`src/rtl/dumpoff_seq_if.sv`:
```
// Bundle of trigger, abort, phase configuration and status signals for dumpoff_seq.
// The master side drives the configuration; the slave side is the sequencer itself.
interface dumpoff_seq_if #(
    parameter int CNT_W = 8,
    parameter int REP_W = 4
);
    logic             state_start;
    logic             abort;
    logic [CNT_W-1:0] t_pre;
    logic [CNT_W-1:0] t_act;
    logic [CNT_W-1:0] t_post;
    logic [REP_W-1:0] n_rep;
    logic             dumpoff;
    logic             busy;
    logic             done;
    logic             aborted;
    logic             overrun;

    modport master (
        output state_start,
        output abort,
        output t_pre,
        output t_act,
        output t_post,
        output n_rep,
        input  dumpoff,
        input  busy,
        input  done,
        input  aborted,
        input  overrun
    );

    modport slave (
        input  state_start,
        input  abort,
        input  t_pre,
        input  t_act,
        input  t_post,
        input  n_rep,
        output dumpoff,
        output busy,
        output done,
        output aborted,
        output overrun
    );
endinterface

```
`src/rtl/dumpoff_seq.sv`:
```
// Dump-switch sequencer: PRE once, then (ACT, POST) repeated n_rep times, then a one-cycle DONE.
// Zero-length phases are skipped; all outputs are registered from the next-state decode.
module dumpoff_seq #(
    parameter int   CNT_W   = 8,
    parameter int   REP_W   = 4,
    parameter logic ACT_LVL = 1'b1
) (
    input logic          clk_sys,
    input logic          rst_n,
    dumpoff_seq_if.slave bus
);

    localparam logic [2:0] S_IDLE = 3'd0;
    localparam logic [2:0] S_PRE  = 3'd1;
    localparam logic [2:0] S_ACT  = 3'd2;
    localparam logic [2:0] S_POST = 3'd3;
    localparam logic [2:0] S_DONE = 3'd4;

    localparam int PH_PRE  = 0;
    localparam int PH_ACT  = 1;
    localparam int PH_POST = 2;

    localparam logic [CNT_W-1:0] CNT_ONE = {{(CNT_W-1){1'b0}}, 1'b1};
    localparam logic [REP_W-1:0] REP_ONE = {{(REP_W-1){1'b0}}, 1'b1};

    logic [2:0]       state_reg, state_next;
    logic [CNT_W-1:0] cnt_reg, cnt_next;
    logic [REP_W-1:0] rep_reg, rep_next;
    logic             start_q_reg;
    logic             dumpoff_reg;
    logic             busy_reg;
    logic             done_reg;
    logic             aborted_reg;
    logic             overrun_reg, overrun_next;

    logic             start_edge;
    logic             is_idle;
    logic             in_run;
    logic             accept;
    logic             phase_end;
    logic             load;
    logic [REP_W-1:0] rep_first;
    logic [2:0]       rep_entry;

    logic [CNT_W-1:0] len_in  [3];
    logic [CNT_W-1:0] cfg_len [3];
    logic [2:0]       len_nz;

    assign len_in[PH_PRE]  = bus.t_pre;
    assign len_in[PH_ACT]  = bus.t_act;
    assign len_in[PH_POST] = bus.t_post;

    assign start_edge = bus.state_start & ~start_q_reg;
    assign is_idle    = (state_reg == S_IDLE);
    assign in_run     = (state_reg == S_PRE) || (state_reg == S_ACT) || (state_reg == S_POST);
    // An abort present in IDLE swallows any coincident trigger edge.
    assign accept     = is_idle & start_edge & ~bus.abort;
    assign phase_end  = (cnt_reg == '0);
    assign rep_first  = (bus.n_rep == '0) ? '0 : (bus.n_rep - REP_ONE);

    // While idle the live inputs decide the first phase; afterwards only latched lengths count.
    generate
        for (genvar gi = 0; gi < 3; gi++) begin : g_phase
            logic [CNT_W-1:0] len_reg;

            always_ff @(posedge clk_sys) begin
                if (rst_n) begin
                    len_reg <= '0;
                end else if (accept) begin
                    len_reg <= len_in[gi];
                end
            end

            assign cfg_len[gi] = is_idle ? len_in[gi] : len_reg;
            assign len_nz[gi]  = (cfg_len[gi] != '0);
        end
    endgenerate

    // First non-empty phase of a repetition; both empty means the repetitions collapse to nothing.
    always_comb begin
        rep_entry = S_DONE;
        if (len_nz[PH_ACT]) begin
            rep_entry = S_ACT;
        end else if (len_nz[PH_POST]) begin
            rep_entry = S_POST;
        end
    end

    always_comb begin
        state_next = state_reg;
        rep_next   = rep_reg;
        load       = 1'b0;
        case (state_reg)
            S_IDLE: begin
                if (accept) begin
                    load       = 1'b1;
                    rep_next   = rep_first;
                    state_next = len_nz[PH_PRE] ? S_PRE : rep_entry;
                end
            end
            S_PRE: begin
                if (bus.abort) begin
                    load       = 1'b1;
                    rep_next   = '0;
                    state_next = S_IDLE;
                end else if (phase_end) begin
                    load       = 1'b1;
                    state_next = rep_entry;
                end
            end
            S_ACT: begin
                if (bus.abort) begin
                    load       = 1'b1;
                    rep_next   = '0;
                    state_next = S_IDLE;
                end else if (phase_end) begin
                    load = 1'b1;
                    if (len_nz[PH_POST]) begin
                        state_next = S_POST;
                    end else if (rep_reg != '0) begin
                        rep_next   = rep_reg - REP_ONE;
                        state_next = S_ACT;
                    end else begin
                        state_next = S_DONE;
                    end
                end
            end
            S_POST: begin
                if (bus.abort) begin
                    load       = 1'b1;
                    rep_next   = '0;
                    state_next = S_IDLE;
                end else if (phase_end) begin
                    load = 1'b1;
                    if (rep_reg != '0) begin
                        rep_next   = rep_reg - REP_ONE;
                        state_next = rep_entry;
                    end else begin
                        state_next = S_DONE;
                    end
                end
            end
            S_DONE: begin
                state_next = S_IDLE;
            end
            default: begin
                state_next = S_IDLE;
                rep_next   = '0;
            end
        endcase
    end

    // The counter holds remaining cycles minus one, so a full-scale length never overflows.
    always_comb begin
        cnt_next = cnt_reg;
        if (load) begin
            case (state_next)
                S_PRE:   cnt_next = cfg_len[PH_PRE]  - CNT_ONE;
                S_ACT:   cnt_next = cfg_len[PH_ACT]  - CNT_ONE;
                S_POST:  cnt_next = cfg_len[PH_POST] - CNT_ONE;
                default: cnt_next = '0;
            endcase
        end else if (in_run) begin
            cnt_next = cnt_reg - CNT_ONE;
        end
    end

    always_comb begin
        overrun_next = overrun_reg;
        if (accept) begin
            overrun_next = 1'b0;
        end else if (!is_idle && start_edge) begin
            overrun_next = 1'b1;
        end
    end

    always_ff @(posedge clk_sys) begin
        if (rst_n) begin
            state_reg   <= S_IDLE;
            cnt_reg     <= '0;
            rep_reg     <= '0;
            start_q_reg <= 1'b1;
            dumpoff_reg <= ~ACT_LVL;
            busy_reg    <= 1'b0;
            done_reg    <= 1'b0;
            aborted_reg <= 1'b0;
            overrun_reg <= 1'b0;
        end else begin
            state_reg   <= state_next;
            cnt_reg     <= cnt_next;
            rep_reg     <= rep_next;
            start_q_reg <= bus.state_start;
            dumpoff_reg <= (state_next == S_ACT) ? ACT_LVL : ~ACT_LVL;
            busy_reg    <= (state_next != S_IDLE);
            done_reg    <= (state_next == S_DONE);
            aborted_reg <= in_run & bus.abort;
            overrun_reg <= overrun_next;
        end
    end

    assign bus.dumpoff = dumpoff_reg;
    assign bus.busy    = busy_reg;
    assign bus.done    = done_reg;
    assign bus.aborted = aborted_reg;
    assign bus.overrun = overrun_reg;

endmodule

```
`src/flat_wrapper.sv`:
```
// flat-port wrapper written by rule: the top's interface ports become plain ports
module dumpoff_seq_flat 
#(
    parameter int   CNT_W   = 8,
    parameter int   REP_W   = 4,
    parameter logic ACT_LVL = 1'b1
)
  (clk_sys, rst_n, bus_state_start, bus_abort, bus_t_pre, bus_t_act, bus_t_post, bus_n_rep, bus_dumpoff, bus_busy, bus_done, bus_aborted, bus_overrun);
  dumpoff_seq_if #(.CNT_W(CNT_W), .REP_W(REP_W)) bus_i ();
  input logic clk_sys;
  input logic rst_n;
  input wire logic [$bits(bus_i.state_start)-1:0] bus_state_start;
  input wire logic [$bits(bus_i.abort)-1:0] bus_abort;
  input wire logic [$bits(bus_i.t_pre)-1:0] bus_t_pre;
  input wire logic [$bits(bus_i.t_act)-1:0] bus_t_act;
  input wire logic [$bits(bus_i.t_post)-1:0] bus_t_post;
  input wire logic [$bits(bus_i.n_rep)-1:0] bus_n_rep;
  output wire logic [$bits(bus_i.dumpoff)-1:0] bus_dumpoff;
  output wire logic [$bits(bus_i.busy)-1:0] bus_busy;
  output wire logic [$bits(bus_i.done)-1:0] bus_done;
  output wire logic [$bits(bus_i.aborted)-1:0] bus_aborted;
  output wire logic [$bits(bus_i.overrun)-1:0] bus_overrun;
  assign bus_i.state_start = bus_state_start;
  assign bus_i.abort = bus_abort;
  assign bus_i.t_pre = bus_t_pre;
  assign bus_i.t_act = bus_t_act;
  assign bus_i.t_post = bus_t_post;
  assign bus_i.n_rep = bus_n_rep;
  assign bus_dumpoff = bus_i.dumpoff;
  assign bus_busy = bus_i.busy;
  assign bus_done = bus_i.done;
  assign bus_aborted = bus_i.aborted;
  assign bus_overrun = bus_i.overrun;
  dumpoff_seq #(.CNT_W(CNT_W), .REP_W(REP_W), .ACT_LVL(ACT_LVL)) u_core (.clk_sys(clk_sys), .rst_n(rst_n), .bus(bus_i));
endmodule
```
`config.mk`:
```
export PLATFORM = ihp-sg13g2
export DESIGN_NAME = dumpoff_seq_flat
export DESIGN_NICKNAME = d
export VERILOG_FILES = /design/src/rtl/dumpoff_seq_if.sv /design/src/rtl/dumpoff_seq.sv /design/src/flat_wrapper.sv
export SDC_FILE = /design/constraint.sdc
export NUM_CORES = 1
export LEC_CHECK = 0
export BUFFER_PORTS_ARGS = -buffer_cell sg13g2_buf_2
export CAP_MARGIN = 40
export CORE_UTILIZATION = 66
export CTS_BUF_LIST = sg13g2_buf_8
export CTS_CLUSTER_DIAMETER = 150
export DETAILED_ROUTE_END_ITERATION = 10
export PLACE_DENSITY = 0.95
export SYNTH_ARGS = -nofsm -noshare
export SYNTH_HDL_FRONTEND = slang
export SYNTH_SLANG_ARGS = --single-unit
```
`constraint.sdc`:
```
create_clock -name clk_sys -period 2.9 [get_ports clk_sys]
set_input_delay 0.29 -clock clk_sys [delete_from_list [all_inputs] [get_ports clk_sys]]
set_output_delay 0.29 -clock clk_sys [all_outputs]
set_load 0.01 [all_outputs]
```
Word-level counts from Yosys, hierarchy flattened
Cells that the tools add are included.
Storage, ports and cells
  flip-flop bits (word level): 45
  bits of input ports: 32
  output and inout port bits: 5
  word-level logic and storage cells: 89
Cells by class
  $add $sub $neg: 6
  equality and inequality tests: 13
  multiplexer cells: 35
  bitwise logic cells: 7
  reduce and logical (&&, ||, !) cells: 16
Operators by type and width (count)
  $mux 8: 5
  $mux 3: 13
  $mux 4: 9
  $sub 8x1->8 const B: 4
  $pmux 8 s3: 1
  $reduce_bool 8->1: 3
  $pmux 4 s5: 1
  $eq 3x2->1 const B: 4
  $pmux 3 s4: 1
  $logic_not 8->1: 1
  $sub 4x1->4 const B: 2
  $eq 3x1->1 const B: 2
  $eq 3x3->1 const B: 2
  $ne 3x2->1 const B: 2
  $reduce_and 6->1: 1
  $and 1x1->1: 4
  $logic_not 4->1: 1
  $mux 1: 4
  $ne 2x2->1 const B: 2
  $reduce_bool 4->1: 1
  $logic_not 3->1: 1
  $ne 3x3->1 const B: 1
  $not 1->1: 3
  $reduce_bool 3->1: 1
  7 further kinds: 8

Longest topological paths before layout
Gate-level depths: netlist of run 1.
  word-level depth: 12
  mapped depth: 13
  gate-level depth less buffers: 9

Worst setup path before layout of run 1
No wires, ideal clock.
  path kind: input-to-reg
  start point: input bus_t_post[7]
  end point: register u_core.cnt_reg[6]
  library setup time: 0.121 ns
  data arrival time: 1.749 ns
  data required time: 2.779 ns
  path slack: 1.030 ns
  stages: 10
  path buffers: 1
  cells stage by stage: nor4_1 -> and3_1 -> a221oi_1 -> a221oi_1 -> buf_8 -> nand4_1 -> a221oi_1 -> nand2b_1 -> a221oi_1 -> or3_1
Between the ends
  word-level cells in the longest chain between the ends: 11
  elaborated cells on any way between the ends: 20
  classes of those cells: eq/ne: 3; mux: 16; reduce/logical: 1
Ends and longest elaborated chain
  start, declared: line flat_wrapper.sv:16  | input wire logic [$bits(bus_i.t_post)-1:0] bus_t_post;
  $mux 8 *: line dumpoff_seq.sv:74  | assign cfg_len[gi] = is_idle ? len_in[gi] : len_reg;
  $reduce_bool 8->1 *: line dumpoff_seq.sv:75  | assign len_nz[gi] = (cfg_len[gi] != '0);
  $mux 3: line dumpoff_seq.sv:84  | end else if (len_nz[PH_POST]) begin
  $mux 3: line dumpoff_seq.sv:82  | if (len_nz[PH_ACT]) begin
  $mux 3: line dumpoff_seq.sv:135  | if (rep_reg != '0) begin
  $mux 3: line dumpoff_seq.sv:133  | end else if (phase_end) begin
  $mux 3: line dumpoff_seq.sv:129  | if (bus.abort) begin
  $pmux 3 s4 *: line dumpoff_seq.sv:93  | case (state_reg)
  $eq 3x2->1 / $eq 3x1->1 (equally long branches): line dumpoff_seq.sv:157  | case (state_next)
  $pmux 8 s3 *: line dumpoff_seq.sv:157
  $mux 8 *: line dumpoff_seq.sv:156  | if (load) begin
  end signal, assigned: line dumpoff_seq.sv:190  | cnt_reg <= cnt_next;
  end, declared: line dumpoff_seq.sv:27  | logic [CNT_W-1:0] cnt_reg, cnt_next;
Every way passes the cells marked *; elsewhere a longest branch is shown, timed or not.
A chain may end at the register's enable or synchronous reset.

Worst setup path in the final report of run 1
  start point: register u_core.state_reg[1]
  end point: register u_core.cnt_reg[6]
Between the ends
  word-level cells in the longest chain between the ends: 12
  elaborated cells on any way between the ends: 39
  classes of those cells: add/sub: 3; eq/ne: 6; mux: 20; bitwise: 2; reduce/logical: 8
Ends and longest elaborated chain
  start, declared: line dumpoff_seq.sv:26  | logic [2:0] state_reg, state_next;
  start signal, assigned: line dumpoff_seq.sv:189  | state_reg <= state_next;
  $logic_not 3->1: line dumpoff_seq.sv:54, dumpoff_seq.sv:93
  $mux 8: line dumpoff_seq.sv:74
  $reduce_bool 8->1: line dumpoff_seq.sv:75
  $mux 3: line dumpoff_seq.sv:84
  $mux 3: line dumpoff_seq.sv:82
  $mux 3: line dumpoff_seq.sv:135
  $mux 3: line dumpoff_seq.sv:133
  $mux 3: line dumpoff_seq.sv:129
  $pmux 3 s4: line dumpoff_seq.sv:93
  $eq 3x2->1 / $eq 3x1->1 (equally long branches): line dumpoff_seq.sv:157
  $pmux 8 s3: line dumpoff_seq.sv:157
  $mux 8: line dumpoff_seq.sv:156
Several ways; a longest one is shown, not always the timed one.

==> results.toml, run 1 <==
[floorplan]
die_w_um = 129
design.portCount = 37
die_h_um = 129
die_area_um2 = 16600
floorplan.rows = 24
tap_cells = 0
coreArea_um2 = 8450
start_util_pct = 68.8

[drt]
drt-total-wl_um = 11900
drc = 0
first_pass_iters = 4
ant_nets = 0
vias_per_cell = 6.64
post_drt_wl_per_cell_um = 24.0
drtIter0Drc = 302
vias = 3278

[timing]
finalSetupTns_ps = 0
hold_viol_final = 0
period_share_pct = 78.9
drv_fanout = 0
finalSetupViolations = 0
max_slew_margin_pct = 74.6
post-route-min-period_ps = 2290
slew_violations = 0
fmax_mhz = 437
postLayoutSetupSlackWorst_ps = 613
finClkSkew_ps = 3.90
max_slew.worst_pin.slew_ps = 637
rsz0062_at_grt = "no"

[pwr]
p_total_mw = 1.44
power_density_nw_per_um2 = 220
leakagePower_nw = 155
peakVddDrop_uv = 1420

[finish]
seq_area_um2 = 2160
nNetsFinal = 524
diodes = 0
drive_above_1_share_pct = 10.7
multi_input_area_um2 = 3260
largest_register_ffs = 24
postLayoutCellArea_um2 = 6550
area_growth_pct = 12.8
n_fill_cell = 373

[global_routing]
grt_pass1_wl_um = 19700
antenna_found_initial = 0
gr-usage-all-layers_pct = 10.6
overflow = 0
grt_pass1_vias = 3169
grt_max_degree = 9

[worst_hold_path]
min_path_type = "reg2reg"

[clock_network]
cts_buffer_depth = 2
ctsHtreeMaxLevel = 3
clk_latency_ps = 170
path_clk_slew_ps = 30
cts_setup_buffers = 0
clock-sinks = 44
cts_resized = 0
cts_tree = "done"
cts_buffers = 9
cts_root_buf = "buf_8"
hold_buffers = 0

[worst_setup_path]
start_kind = "flop"
crit_type = "reg2reg"
crit_required_ps = 2960
path_max_fanout = 8
crit_path_end_kind = "flop"
critPathArrivalTime_ps = 2350

[synthesis]
syn_area_per_cell_um2 = 14.5
synth_area_leaders = "dfrbpq_1, nand2_1, a21oi_1"
synth_ff_type = "dfrbpq_1"
yosys.area.top_type = "dfrbpq_1"
synth.distinct_cells = 37
synth_cells = 402
syn_area_um2 = 5810
yosysMostFrequentCell = "nand2_1"
synth_common_cells = "nand2_1, a21oi_1, dfrbpq_1, nor2_1, o21ai_1"
ys_seq_area_share_pct = 37.1
yosysWarnings = 1
yosysTopAreaCellShare_pct = 37.1
synth-seq-cells = 44

[placement]
port_buffers = 36
placed_area_um2 = 6320
place_congestion = 0.521
pre_cts_ws_ps = 612
dp_hpwl_um = 9360

[run]
cap_violations = 0

[status]
outcome = "completed"
-- stage by stage --
stage	utilization, %	cells	hold WS, ps
3_3_place_gp	74.8	481	277
6_report	77.6	494	286
2_1_floorplan	-	445	285
4_1_cts	77.6	494	286
5_1_grt	77.6	494	288
3_5_place_dp	74.8	481	279
-- worst max-delay path: stages (launching register included) --
cell	delay [ps]
dfrbpq_1	180
buf_1	140
or3_1	280
nand3_1	120
a221oi_1	100
a221oi_1	310
buf_1	230
nand4_1	210
a221oi_1	250
nor2b_2	90
nor4_1	160
or3_1	110
-- layer usage --
metal / GRT usage, % / up-vias / wire length [um]
Metal1: - / 1606 / -
Metal5: 0 / - / 34
Metal3: 14.2 / 190 / 4610
Metal2: 28.8 / 1479 / 5940
Metal4: 1.24 / 3 / 1290
-- layout make-up --
cell class              count  area share (%)
clock buffers               9            3.24
clock inverters             4           0.332
inverters                   9           0.748
multi-input cells         319            49.7
flip-flops and latches     44            32.9
tie cells                  44            4.87
repair buffers             65            8.19
-- layout by cell type (no fill, tap or decap), types with 5 or more instances in the layout --
cell,synthesis,final
nand3_1,13,13
nand2b_1,12,12
a21o_1,11,11
a22oi_1,8,8
nor3_1,9,9
tiehi,1,44
inv_1,9,13
dfrbpq_1,44,44
or3_1,5,5
or2_1,5,5
a221oi_1,8,8
nor4_1,10,10
a21oi_1,45,45
buf_1,19,29
mux4_1,6,6
and2_1,7,7
buf_2,2,36
o21ai_1,25,25
nor2b_1,6,6
nand2_1,67,67
buf_8,4,9
mux2_1,11,11
nor2_1,35,35
nand4_1,12,12
-- power by group --
| group | total, mW | switching (mW) | internal [mW] |
|---|---|---|---|
| clock | 0.389 | 0.157 | 0.232 |
| sequential | 0.858 | 0.0107 | 0.848 |
| combinational | 0.196 | 0.118 | 0.0782 |
| total | 1.44 | 0.286 | 1.16 |
-- cell families after synthesis --
logic type	synth area share (%)
buf+inv	6.68
xor+xnor	1.75
mux	7.37
compound gates	17.1
simple gates	29.9
other cells	0.125
flops	37.1
-- final timing paths --
path	start	slack [ps]	end	depth (start not counted)
hold / removal	u_core.bus.overrun$_SDFFE_PP0P_	290	u_core.bus.overrun$_SDFFE_PP0P_	2
hold reg to reg	u_core.bus.overrun$_SDFFE_PP0P_	290	u_core.bus.overrun$_SDFFE_PP0P_	2
setup / recovery	u_core.state_reg[1]$_SDFF_PP0_	610	u_core.cnt_reg[6]$_SDFFE_PP0P_	11
setup reg to reg	u_core.state_reg[1]$_SDFF_PP0_	610	u_core.cnt_reg[6]$_SDFFE_PP0P_	11
Power figures use the tool's default switching activity.
==> run 2, diff against run 1 <==
Settings changed: ABC_AREA set to 1, CORE_UTILIZATION 66 to 55, PLACE_DENSITY 0.95 to 0.86.
Clock period 2.9 ns to 2 ns, I/O delays scaled along.
==> run 2 against run 1 <==
  * Largest power group unchanged
  * Clock power up 49%
  * Sequential power grew 46%
  * The run now ends with negative setup slack unresolved
  * Utilization increased by 2.1 points
  * Fmax decreased by 7.5%
==> results.toml, run 2 <==
[status]
outcome = "finished, violations left"
violations = "negative setup slack"

[timing]
slew_violations = 0
rsz0062_at_grt = "yes"
finalSetupTns_ps = -3510
finalSetupViolations = 9
post-route-min-period_ps = 2470
finClkSkew_ps = 3.34
drv_fanout = 0
period_share_pct = 124
fmax_mhz = 404
max_slew.worst_pin.slew_ps = 295
hold_viol_final = 0
postLayoutSetupSlackWorst_ps = -473
max_slew_margin_pct = 88.2

[finish]
area_growth_pct = 41.1
mostFrequentLayoutCell = "buf_1"
diodes = 0
nNetsFinal = 724
n_fill_cell = 385
drive_above_1_share_pct = 19.4
final_util_pct = 79.6
final_cell_mix = "buf_1, nand2_1, inv_1"
multi_input_area_um2 = 3000
largest_register_ffs = 24
seq_area_um2 = 2160

[placement]
dp_hpwl_um = 9420
port_buffers = 36
place_congestion = 0.490

[worst_setup_path]
path_max_fanout = 6
cp_num_buf_inv = 5
cp_top_family = "simple AND/OR/NAND/NOR gates"
cp.depth = 22
crit_type = "reg2reg"
crit_chain = "nor2_2 -> nand2_2 -> buf_8 -> o21ai_1 -> nand2_1 -> nor2_2 -> buf_1 -> and2_1 -> nand2_2 -> nand2_2 -> nand3_1 -> buf_2 -> nor2_1 -> nand2_1 -> nand2_1 -> nor2_1 -> nand3_1 -> buf_1 -> buf_2 -> xnor2_1 -> a22oi_1 -> a21oi_1"
max_stage_delay_ps = 200
crit_required_ps = 2050
cp_slowest_cell = "dfrbpq_2"
crit_path_end_kind = "flop"
critPathArrivalTime_ps = 2530
start_kind = "flop"
reg2reg_depth = 22

[floorplan]
tap_cells = 0
die_h_um = 136
coreArea_um2 = 9860
design.portCount = 37
die_w_um = 136
start_util_pct = 56.4
floorplan.rows = 26
die_area_um2 = 18400

[synthesis]
yosysTopAreaCellShare_pct = 38.7
synth_ff_type = "dfrbpq_1"
syn_area_um2 = 5560
synth_area_leaders = "dfrbpq_1, nand2_1, o21ai_1"
yosysMostFrequentCell = "nand2_1"
synth-seq-cells = 44
synth_cells = 444
syn_area_per_cell_um2 = 12.5
ys_seq_area_share_pct = 38.7
yosysWarnings = 1
synth_common_cells = "nand2_1, inv_1, o21ai_1, dfrbpq_1, a21oi_1"
yosys.area.top_type = "dfrbpq_1"
synth.distinct_cells = 27

[clock_network]
cts_tree = "done"
cts_root_buf = "buf_8"
path_clk_slew_ps = 30
cts_buffers = 9
clock-sinks = 44
cts_buffer_depth = 2
hold_buffers = 0
ctsHtreeMaxLevel = 3
clk_latency_ps = 180

[drt]
drc = 0
vias_per_cell = 5.85
ant_nets = 0
drt-total-wl_um = 15600
drtIter0Drc = 416
post_drt_wl_per_cell_um = 22.3
first_pass_iters = 5
vias = 4078

[global_routing]
antenna_found_initial = 0
overflow = 0
grt_pass1_vias = 3811
grt_pass1_wl_um = 23600
gr-usage-all-layers_pct = 11.6
grt_max_degree = 9

[pwr]
comb_power_share_pct = 18.3
p_seq_share_pct = 55.8
p_clk_share_pct = 26.0
leakagePower_nw = 186
intPower_mw = 1.75
swShare_pct = 21.7
p_switching_mw = 0.485
power_density_nw_per_um2 = 285
peakVddDrop_uv = 4500

[worst_hold_path]
min_path_cells = 3
min_path_type = "in2reg"

[run]
cap_violations = 0
[run 2: final cells by class]
type,instances,area share (%)
multi-input combinational,323,38.2
sequential,44,27.5
timing repair buffer,208,22.6
inverter,62,4.44
tie,44,4.07
clock buffer,9,2.70
clock inverter,7,0.485
[run 2: metrics by stage]
stage / hold WS, ps / power, mW / instances / worst slack [ps] / cell area [um2]
6_report: 211 / 2.24 / 697 / -473 / 7850
5_1_grt: 200 / 2.32 / 697 / -618 / 7850
4_1_cts: 204 / 2.20 / 697 / -237 / 7760
3_5_place_dp: 284 / 1.58 / 613 / -249 / 6880
3_3_place_gp: 277 / 1.57 / 613 / -120 / 6880
2_1_floorplan: 266 / 1.45 / 487 / -164 / 5890
[run 2: what timing repair did]
item,CTS,global route
endpoints found under the hold margin,0,0
setup buffers,69,18
gates resized for setup,33,30
setup endpoints to repair,6,12
pin swaps,22,38
[run 2: cells by family after synthesis]
logic type / share of synthesized area (%)
AOI/OAI and AO/OA: 17.3
xor gates and xnor gates: 3.13
and+or+nand+nor: 30.9
DFF: 38.7
other: 0.130
buffers and inverters: 9.75
[run 2: worst paths after layout]
kind / startpoint / to / slack (ps)
worst min-delay path: bus_t_act[0] / u_core.g_phase[1].len_reg[0]$_SDFFE_PP0P_ / 210
worst max-delay path: u_core.state_reg[1]$_SDFF_PP0_ / u_core.cnt_reg[4]$_SDFFE_PP0P_ / -470
worst max register to register: u_core.state_reg[1]$_SDFF_PP0_ / u_core.cnt_reg[4]$_SDFFE_PP0P_ / -470
worst min register to register: u_core.g_phase[0].len_reg[4]$_SDFFE_PP0P_ / u_core.g_phase[0].len_reg[4]$_SDFFE_PP0P_ / 300
[run 2: power groups by stage]
stage / clock network [mW] / logic, mW / registers, mW
floorplan: 0 / 0.199 / 1.25
global placement: 0 / 0.312 / 1.26
detailed placement: 0 / 0.324 / 1.26
CTS: 0.595 / 0.362 / 1.25
global route: 0.630 / 0.445 / 1.25
finish: 0.581 / 0.408 / 1.25
[run 2: worst min-delay path, cell delays in order]
cell	delay (ps)
buf_2	60
inv_1	40
a21oi_1	50
[run 2: per-layer routing]
layer	wire length [um]	vias to the layer above	track usage (%)
Metal5	36	-	0
Metal4	2780	8	2.84
Metal3	5330	365	14.4
Metal2	7410	1782	31.5
Metal1	-	1923	-
==> run 3, diff against run 2 <==
Settings changed: ABC_AREA 1 to 0, CAP_MARGIN 40 to 5, CORE_UTILIZATION 55 to 54, CTS_BUF_LIST sg13g2_buf_8 to sg13g2_buf_16, PLACE_DENSITY 0.86 to 0.84.
==> run 3 against run 2 <==
  * First-iteration DRC count down 26%
  * Critical path depth down 10
  * Flip-flop and latch count unchanged
  * Total power up 12%
  * Register-to-register slack better by 530 ps
  * Global-route usage down 2.5 points
  * Hold slack worse by 6.4 ps
  * The flow now finishes without violations
  * Setup slack better by 530 ps
  * Utilization down 13 points
==> results.toml, run 3 (synthesis gave the netlist of run 1 again) <==
[drt]
drc = 0
vias_per_cell = 6.38
ant_nets = 0
drt-total-wl_um = 12500
drtIter0Drc = 307
first_pass_iters = 5
post_drt_wl_per_cell_um = 23.7
wl_metal4_um = 1040
wl_metal3_um = 5010
metal2_length_um = 6440
vias = 3363

[pwr]
power_density_nw_per_um2 = 353
leakagePower_nw = 256
peakVddDrop_uv = 6310

[global_routing]
overflow = 0
grt_pass1_wl_um = 19900
grt_pass1_vias = 3254
grt_max_degree = 9
gr-usage-all-layers_pct = 9.07
antenna_found_initial = 0

[floorplan]
design.portCount = 37
start_util_pct = 55.2
floorplan.rows = 27
coreArea_um2 = 10500
die_w_um = 139
tap_cells = 0
die_area_um2 = 19200
die_h_um = 139

[clock_network]
cts_root_buf = "buf_16"
path_clk_slew_ps = 20
cts_buffers = 9
clock-sinks = 44
cts_tree = "done"
hold_buffers = 0
cts_buffer_depth = 2
ctsHtreeMaxLevel = 3
clk_latency_ps = 160

[worst_setup_path]
critPathArrivalTime_ps = 1990
start_kind = "flop"
path_common_cell = "buf_1"
crit_chain = "nor3_2 -> buf_2 -> nand4_1 -> buf_1 -> a221oi_1 -> o21ai_1 -> buf_1 -> nand2_2 -> mux2_1 -> mux4_1 -> or4_1 -> nand3_1"
path_max_fanout = 5
crit_required_ps = 2050
r2r-start = "u_core.state_reg[0]$_SDFF_PP0_"
crit_type = "reg2reg"
cp_slowest_cell = "mux4_1"
cp_num_buf_inv = 3
max_stage_delay_ps = 250
crit_path_end_kind = "flop"
reg2reg_depth = 12
cp_top_family = "simple AND/OR/NAND/NOR gates"
r2r_end = "u_core.cnt_reg[7]$_SDFFE_PP0P_"
reg2reg_slack_ps = 60

[placement]
port_buffers = 36
dp_hpwl_um = 9720
placed_cells = 502
placed_area_um2 = 6490
place_congestion = 0.527
pre_cts_ws_ps = -117

[timing]
hold_viol_final = 0
fmax_mhz = 514
max_slew.worst_pin.slew_ps = 290
finalSetupViolations = 0
hold_ws_ps = 204
post-route-min-period_ps = 1940
max_slew_margin_pct = 88.4
postLayoutSetupSlackWorst_ps = 55.2
period_share_pct = 97.2
slew_violations = 0
drv_fanout = 0
finClkSkew_ps = 4.20

[finish]
final_cell_mix = "nand2_1, buf_1, a21oi_1"
final_util_pct = 67.1
diodes = 0
drive_above_1_share_pct = 13.3
mostFrequentLayoutCell = "nand2_1"
n_fill_cell = 539
area_growth_pct = 21.7
stdcell_count = 527
nNetsFinal = 557
postLayoutCellArea_um2 = 7070
largest_register_ffs = 24

[worst_hold_path]
min_path_cells = 2
min_delay_worst_endpoint = "u_core.g_phase[0].len_reg[3]$_SDFFE_PP0P_"
min_path_type = "in2reg"
hp-start = "rst_n"

[status]
outcome = "completed"

[run]
cap_violations = 0
[run 3: area by class of cell]
class / instances / area, um2 / share of cell area [%]
clock buffer: 9 / 408 / 5.78
tie: 44 / 319 / 4.52
inverter: 9 / 49.0 / 0.693
clock inverter: 4 / 21.8 / 0.308
timing repair buffer: 98 / 815 / 11.5
sequential: 44 / 2160 / 30.5
multi-input combinational: 319 / 3300 / 46.6
[run 3: layer usage]
metal / share of wire (%) / up-vias / GRT usage [%]
Metal5: 0.12 / - / 0
Metal4: 8.3 / 3 / 0.754
Metal3: 40 / 198 / 12.7
Metal2: 52 / 1495 / 24.5
Metal1: - / 1667 / -
[run 3: per-stage QoR]
stage / setup TNS [ps] / power [mW]
finish: 0 / 2.49
global route: -28.7 / 2.58
CTS: 0 / 2.49
detailed placement: -230 / 1.54
global placement: 0 / 1.53
floorplan: 0 / 1.46
[run 3: worst max-delay path by stage]
stage                                               from                              to  slack, ps  cells past startpoint
2_1_floorplan                 u_core.bus.done$_SDFF_PP0_  u_core.cnt_reg[6]$_SDFFE_PP0P_        150                     12
3_3_place_gp                               bus_t_post[7]  u_core.cnt_reg[6]$_SDFFE_PP0P_          6                     11
3_5_place_dp                               bus_t_post[7]  u_core.cnt_reg[6]$_SDFFE_PP0P_       -120                     11
4_1_cts        u_core.g_phase[2].len_reg[4]$_SDFFE_PP0P_  u_core.cnt_reg[6]$_SDFFE_PP0P_         20                     10
5_1_grt        u_core.g_phase[2].len_reg[4]$_SDFFE_PP0P_  u_core.cnt_reg[2]$_SDFFE_PP0P_        -20                     11
6_report                  u_core.state_reg[0]$_SDFF_PP0_  u_core.cnt_reg[7]$_SDFFE_PP0P_         60                     12
[run 3: worst register-to-register path, stage delays in order, from the launching register on]
cell and delay [ps]:
dfrbpq_2 200, nor3_2 120, buf_2 120, nand4_1 120, buf_1 110, a221oi_1 150
o21ai_1 130, buf_1 110, nand2_2 80, mux2_1 200, mux4_1 250, or4_1 200
nand3_1 40
[run 3: power breakdown]
group	total, mW	internal (mW)	switching [mW]
sequential	1.25	1.23	0.0163
combinational	0.310	0.130	0.180
clock	0.935	0.659	0.276
[run 3: repair_timing]
item	in CTS	in global routing
gates resized for setup	0	13
pin swaps	1	9
setup buffers	1	11
setup endpoints to repair	1	7
